<file path="src/rtl/mul8x8_pkg.sv">
// ============================================================================
// mul8x8_pkg : shared state encoding and widths for the 8x8 sequential multiplier
// Revision   : 1.0
// ============================================================================
`default_nettype none

package mul8x8_pkg;

  typedef enum logic [0:0] {
    IDLE = 1'b0,
    RUN  = 1'b1
  } state_t;

  localparam int OP_W   = 8;
  localparam int PROD_W = 16;
  localparam int CNT_W  = 3;
  localparam logic [CNT_W-1:0] LAST_CNT = 3'd7;

endpackage

`default_nettype wire

</file>
<file path="src/rtl/mul8x8_seq_adder16.sv">
// ============================================================================
// adder16 : 16-bit combinational adder, result modulo 2^16
// Revision : 1.0
// ============================================================================
`default_nettype none

module adder16 (
  output logic [15:0] out,
  input  logic [15:0] in1,
  input  logic [15:0] in2
);

  assign out = in1 + in2;

endmodule

`default_nettype wire

</file>
<file path="src/rtl/mul8x8_seq.sv">
// ============================================================================
// mul8x8_seq : sequential 8x8 unsigned shift-and-add multiplier, start/done handshake
// Revision   : 1.0
// ============================================================================
`default_nettype none

module mul8x8_seq
  import mul8x8_pkg::*;
#(
  parameter int unsigned EARLY_EXIT = 0
) (
  input  logic              clk,
  input  logic              rst_n,
  input  logic              start,
  input  logic [OP_W-1:0]   a,
  input  logic [OP_W-1:0]   b,
  output logic              ready,
  output logic              busy,
  output logic              done,
  output logic [PROD_W-1:0] product
);

  state_t              state_q;
  logic [PROD_W-1:0]   mcand_q;
  logic [OP_W-1:0]     mplier_q;
  logic [PROD_W-1:0]   acc_q;
  logic [CNT_W-1:0]    cnt_q;
  logic                done_q;
  logic [PROD_W-1:0]   product_q;

  logic [PROD_W-1:0]   addend_d;
  logic [PROD_W-1:0]   acc_d;
  logic                finish_d;

  assign addend_d = mplier_q[0] ? mcand_q : '0;

  adder16 u_adder16 (
    .out (acc_d),
    .in1 (acc_q),
    .in2 (addend_d)
  );

  // Early exit fires once no set multiplier bits remain after this step.
  assign finish_d = (cnt_q == LAST_CNT) ||
                    ((EARLY_EXIT != 0) && (mplier_q[OP_W-1:1] == '0));

  always_ff @(posedge clk) begin
    if (!rst_n) begin
      state_q   <= IDLE;
      mcand_q   <= '0;
      mplier_q  <= '0;
      acc_q     <= '0;
      cnt_q     <= '0;
      done_q    <= 1'b0;
      product_q <= '0;
    end else begin
      done_q <= 1'b0;
      case (state_q)
        IDLE: begin
          if (start) begin
            mcand_q  <= {{(PROD_W-OP_W){1'b0}}, a};
            mplier_q <= b;
            acc_q    <= '0;
            cnt_q    <= '0;
            state_q  <= RUN;
          end
        end
        RUN: begin
          acc_q    <= acc_d;
          mcand_q  <= mcand_q << 1;
          mplier_q <= mplier_q >> 1;
          cnt_q    <= cnt_q + 3'd1;
          if (finish_d) begin
            product_q <= acc_d;
            done_q    <= 1'b1;
            state_q   <= IDLE;
          end
        end
        default: state_q <= IDLE;
      endcase
    end
  end

  assign ready   = (state_q == IDLE);
  assign busy    = (state_q == RUN);
  assign done    = done_q;
  assign product = product_q;

endmodule

`default_nettype wire

</file>
<file path="config.mk">
export PLATFORM = ihp-sg13g2
export DESIGN_NAME = mul8x8_seq
export DESIGN_NICKNAME = d
export VERILOG_FILES = /design/src/rtl/mul8x8_pkg.sv /design/src/rtl/mul8x8_seq_adder16.sv /design/src/rtl/mul8x8_seq.sv
export SDC_FILE = /design/constraint.sdc
export NUM_CORES = 1
export LEC_CHECK = 0
export BUFFER_PORTS_ARGS = -buffer_cell sg13g2_buf_2
export CAP_MARGIN = 20
export CORE_MARGIN = 24
export CORE_UTILIZATION = 54
export CTS_CLUSTER_DIAMETER = 200
export DETAILED_ROUTE_END_ITERATION = 10
export GPL_TIMING_DRIVEN = 1
export PLACE_DENSITY = 0.78
export SETUP_SLACK_MARGIN = 0.15
export SKIP_LAST_GASP = 1
export SYNTH_ARGS = -nofsm -noshare
export SYNTH_HDL_FRONTEND = slang
export SYNTH_SLANG_ARGS = --single-unit
</file>
<file path="constraint.sdc">
create_clock -name clk -period 1.9 [get_ports clk]
set_clock_uncertainty 0.1 [all_clocks]
set_input_delay 0.38 -clock clk [delete_from_list [all_inputs] [get_ports clk]]
set_output_delay 0.38 -clock clk [all_outputs]
set_load 0.02 [all_outputs]
</file>
==> results.cfg, run 1 <==
[routing]
wl_per_cell_um = 21.9
drt-total-wl_mm = 14.7
ant_nets = 0
first_pass_iters = 5
vias = 3876
drc_errors = 0
drt_iter0_drc = 275
via_per_inst = 5.78

[global_routing]
grt_usage = 0.0763
grt_max_degree = 17
use_metal4 = 0.00239
antenna_found_initial = 0
busiest_layer = Metal2
overflow = 0
use_metal2 = 0.206
grt_pass1_vias = 3716
grt_first_pass_wirelength_mm = 23.2
grt_util_metal3 = 0.109

[placed_design]
dp_hpwl_mm = 10.8
place_congestion = 0.506
numPortBuffers = 37

[sta]
setup_violations = 17
layout_min_cycle_time_ns = 2.10
hold_ws_ns = 0.116
fin_ws_ns = -0.199
max_slew_margin = 0.844
drv_fanout = 1
worstMarginPinSlew_ns = 0.392
finalCritPeriodShare = 1.10
rsz0062_at_grt = yes
finalHoldViolCount = 0
max_freq_ghz = 0.476
report.final.slew_viol_count = 0

[status]
status = finished, violations left
violations = max-fanout violations, negative setup slack

[finish]
fillers = 640
final_cell_mix = buf_1, nand2_1, tiehi
regArea_um2 = 3000
syn2layout_area_growth_pct = 21.2
final_common_cell = buf_1
antenna_cells = 0
final_nets = 677
multi_input_comb_area_um2 = 3700
drive_above_1_share = 0.131

[floorplan]
core_um2 = 12600
rows = 29
die_area_um2 = 26800
die_x_um = 164
die_h_um = 164
num_io_pins = 38
initial_core_util = 0.571
tap-cell-count = 0

[power]
finalPower_mw = 3.08
p_int_mw = 2.54
pwr-share-clk = 0.362
powerDensity_nw_per_um2 = 353
switching_share = 0.174
leakagePower_nw = 283
power.sequential.fraction = 0.579
pwr-share-comb = 0.059
peakVddDrop_mv = 4.49
power_switching_mw = 0.535

[worst_setup_path]
end_kind = register
arrival_ns = 2.21
worstSetupPathType = reg -> reg
startpoint_type = register
crit_fanout = 4
cp.required_ns = 2.01

[clocking]
htreeDepth = 4
cts.sinks = 61
root_buffer = buf_4
clk_latency_ns = 0.34
hold_buffers = 0
cts_tree = done
clockBufferDepth = 2
path_clk_slew_ns = 0.03
cts_buffers = 17

[synth]
avgSynthCellArea_um2 = 14.4
ys_warn_count = 1
synth_cell_types = 32
yosys_register_bits = 61
syn_area_um2 = 7210
seq_area_frac_synth = 0.414
synthCells = 500

[job]
drv_cap = 0

[hold_path]
hp-class = in -> reg
power groups by stage:
stage               clock network [mW]  registers (mW)  logic, mW
floorplan                            0            1.79      0.128
global placement                     0            1.80      0.169
detailed placement                   0            1.80      0.173
CTS                               1.14            1.78      0.176
global route                      1.20            1.78      0.202
finish                            1.12            1.78      0.181
registers in the layout, summed over array words and instances, names as in the netlist:
name      flops
busy          1
done          1
mplier_q      8
mcand_q      16
cnt_q         3
acc_q        16
product      16
Yosys cell counts:
master	n	area [um^2]
nand2_1	69	501
or3_1	1	12.7
nor4_1	3	32.7
dfrbpq_1	61	2990
mux2_1	15	272
nand3b_1	9	114
and2_1	10	90.7
and3_1	3	38.1
nand3_1	17	154
buf_4	1	14.5
or4_1	1	14.5
buf_1	33	240
buf_2	5	45.4
buf_8	9	212
inv_1	18	98.0
tiehi	1	7.26
nor3_1	24	218
a21oi_1	55	499
a221oi_1	3	43.5
nand4_1	12	131
or3_2	1	14.5
a22oi_1	6	65.1
nor2b_1	6	54.4
a21o_1	6	76.2
xnor2_1	20	290
or2_1	4	36.3
o21ai_1	34	308
nor2_1	55	399
xor2_1	11	160
mux2_2	1	20.0
nand2b_1	5	45.4
or4_2	1	16.3
layout make-up:
class	instances	share of cell area
clock buffers	29	0.0548
clock inverters	3	0.00187
inverters	18	0.0112
multi-input cells	372	0.424
flip-flops and latches	61	0.343
tie cells	61	0.0507
repair buffers	127	0.115
layer usage:
layer	vias up	wire, um	part of all wire
Metal2	1693	8000	0.54
Metal4	0	904	0.062
Metal1	1999	-	-
Metal5	-	0	0
Metal3	184	5790	0.39
path summary, 6_finish.rpt:
path / end / slack, ns / depth (start not counted) / startpoint
max: product[11] / -0.20 / 16 / acc_q[1]
min: mplier_q[7] / 0.12 / 3 / b[7]
max reg2reg: product[11] / -0.20 / 16 / acc_q[1]
min reg2reg: mplier_q[6] / 0.20 / 2 / mplier_q[7]
stage by stage:
stage               instance area (um^2)  setup slack (ns)   util  TNS, ns  std cells
floorplan                           7650             0.109      -        0        560
global placement                    8000            0.0170  0.634        0        621
detailed placement                  8000            -0.171  0.634    -1.51        621
CTS                                 8620            -0.120  0.682   -0.987        664
global route                        8740            -0.346  0.692    -5.13        671
finish                              8740            -0.199  0.692    -2.28        671
logic make-up (layout without fill, tap and decap cells):
| kind of cell | count (synthesis) | count (layout) | share of synthesized area |
|---|---|---|---|
| flops | 61 | 61 | 0.414 |
| compound gates | 104 | 104 | 0.138 |
| mux | 16 | 16 | 0.0405 |
| simple gates | 221 | 221 | 0.260 |
| other cells | 1 | 61 | 0.00101 |
| buf+inv | 66 | 177 | 0.0845 |
| xor+xnor | 31 | 31 | 0.0624 |
what timing repair did:
action                     CTS  global route
resized for setup            8            16
setup buffers               11             7
pin swaps                   16            21
setup endpoints to repair   20            22
critical path: stages, from the launching register on:
cell      delay (ns)
dfrbpq_2        0.20
a22oi_1         0.10
o21ai_1         0.12
buf_2           0.12
buf_2           0.08
buf_1           0.08
nand3_1         0.10
nand3_1         0.06
a221oi_1        0.07
buf_2           0.11
o21ai_1         0.15
or2_1           0.15
buf_1           0.09
nand3_1         0.16
xnor2_1         0.16
nor2_1          0.06
nor3_1          0.08
(Power assumes the default switching activity.)
==> run 2: changes to the inputs <==
--- a/config.mk
+++ b/config.mk
@@ -8,11 +8,11 @@
 export BUFFER_PORTS_ARGS = -buffer_cell sg13g2_buf_2
 export CAP_MARGIN = 20
 export CORE_MARGIN = 24
-export CORE_UTILIZATION = 54
+export CORE_UTILIZATION = 55
 export CTS_CLUSTER_DIAMETER = 200
 export DETAILED_ROUTE_END_ITERATION = 10
 export GPL_TIMING_DRIVEN = 1
-export PLACE_DENSITY = 0.78
+export PLACE_DENSITY = 0.76
 export SETUP_SLACK_MARGIN = 0.15
 export SKIP_LAST_GASP = 1
 export SYNTH_ARGS = -nofsm -noshare
==> constraint.sdc (replaced) <==
create_clock -name clk -period 2.7 [get_ports clk]
set_clock_uncertainty 0.1 [all_clocks]
set_input_delay 0.54 -clock clk [delete_from_list [all_inputs] [get_ports clk]]
set_output_delay 0.54 -clock clk [all_outputs]
set_load 0.02 [all_outputs]
==> run 2 against run 1 <==
Against the previous run:
- global-route usage fell by 0.53 points
- largest cell class unchanged
- sequential share of layout area rose by 2.1 points
- the run ends with max-fanout violations unresolved
- final cell count fell by 8.5%
- count of clock-buffer cells in the layout fell by 12
==> results.cfg, run 2 (synthesis gave the netlist of run 1 again) <==
[routing]
drt_iter0_drc = 226
first_pass_iters = 4
vias = 3560
drc_errors = 0
ant_nets = 0
drt-total-wl_mm = 13.2
via_per_inst = 5.80
wl_per_cell_um = 21.4

[clocking]
clk_latency_ns = 0.33
root_buffer = buf_4
hold_buffers = 0
cts_buffers = 17
post-cts-setup-buffer-count = 0
cts.sinks = 61
clockBufferDepth = 2
path_clk_slew_ns = 0.03
htreeDepth = 4
cts_tree = done
post_cts_resized = 0

[floorplan]
core_um2 = 12500
num_io_pins = 38
rows = 29
initial_core_util = 0.576
tap-cell-count = 0
die_area_um2 = 26400
die_h_um = 163
die_x_um = 163

[placed_design]
numPortBuffers = 37
dpl-instance-area_um2 = 7800
dp_slack_ns = 0.576
dp_cells = 594
dp_hpwl_mm = 10.4
place_congestion = 0.483

[sta]
worstMarginPinSlew_ns = 0.366
setup_violations = 0
report.final.slew_viol_count = 0
layout_min_cycle_time_ns = 2.13
max_freq_ghz = 0.469
finalCritPeriodShare = 0.790
fin_ws_ns = 0.566
drv_fanout = 1
finalHoldViolCount = 0
rsz0062_at_grt = no
tns_ns = 0
max_slew_margin = 0.854

[finish]
fillers = 667
drive_above_1_share = 0.0961
fin_util = 0.656
final_area_um2 = 8210
antenna_cells = 0
syn2layout_area_growth_pct = 13.8
final_nets = 632
final_cell_mix = nand2_1, dfrbpq_1, tiehi
stdcell_count = 614
final_common_cell = nand2_1

[worst_setup_path]
startpoint_type = register
crit_fanout = 6
r2r-end = product[8]
r2r_cells = 11
reg2reg_from = mcand_q[0]
end_kind = register
cp.required_ns = 2.80
worstSetupPathType = reg -> reg
rrSetupSlack_ns = 0.57
arrival_ns = 2.23

[global_routing]
grt_max_degree = 17
grt_first_pass_wirelength_mm = 21.6
antenna_found_initial = 0
grt_pass1_vias = 3492
overflow = 0
grt_usage = 0.0710

[power]
power.sequential.fraction = 0.603
pwr-share-comb = 0.058
peakVddDrop_mv = 3.50
pwr-share-clk = 0.339
switching_share = 0.165
p_int_mw = 1.74
power_switching_mw = 0.342
leakagePower_nw = 302
powerDensity_nw_per_um2 = 253

[status]
status = finished, violations left
violations = max-fanout violations

[hold_path]
hp-class = reg -> reg
holdPathStages = 2
hold_end = product[8]
worstHoldStart = product[8]

[job]
drv_cap = 0
## run 2: layout make-up
cell class	count	area (um^2)	area share
multi-input cells	372	3610	0.439
flip-flops and latches	61	2990	0.364
repair buffers	82	666	0.0811
tie cells	61	443	0.0539
clock buffers	17	392	0.0477
inverters	18	98.0	0.0119
clock inverters	3	16.3	0.00199
## run 2: worst max-delay path by stage
stage / startpoint / endpoint / slack (ns) / cells past startpoint
6_report: mcand_q[0] / product[8] / 0.57 / 11
5_1_grt: mcand_q[0] / product[8] / 0.36 / 11
4_1_cts: mcand_q[0] / acc_q[9] / 0.58 / 11
3_5_place_dp: mcand_q[0] / acc_q[9] / 0.58 / 11
3_3_place_gp: mcand_q[0] / product[8] / 0.69 / 11
2_1_floorplan: mcand_q[0] / acc_q[12] / 0.88 / 12
## run 2: critical path, stage by stage (launching register included)
cell	delay, ns
dfrbpq_1	0.23
a22oi_1	0.11
o21ai_1	0.25
a221oi_1	0.18
nor4_1	0.16
a221oi_1	0.13
o21ai_1	0.28
nand2_1	0.12
xor2_1	0.16
xor2_1	0.13
nand2_1	0.06
a21oi_1	0.08
## run 2: power groups by stage
stage | logic (mW) | clock network (mW) | registers, mW
after global placement | 0.115 | 0 | 1.27
after floorplan | 0.0897 | 0 | 1.26
final | 0.120 | 0.704 | 1.25
after CTS | 0.119 | 0.717 | 1.25
after global routing | 0.136 | 0.762 | 1.25
after detailed placement | 0.118 | 0 | 1.27
## run 2: layer usage
metal / routed length [um] / part of all wire / GRT usage / up-vias
Metal1: - / - / - / 1889
Metal2: 7640 / 0.58 / 0.196 / 1579
Metal3: 5070 / 0.39 / 0.0988 / 90
Metal4: 426 / 0.032 / 0.00103 / 2
Metal5: 14 / 0.0011 / 0 / -
## run 2: per-stage QoR
stage               hold slack [ns]  power [mW]
finish                        0.195        2.08
global route                  0.211        2.15
CTS                           0.198        2.09
detailed placement            0.187        1.38
global placement              0.176        1.38
floorplan                     0.173        1.35
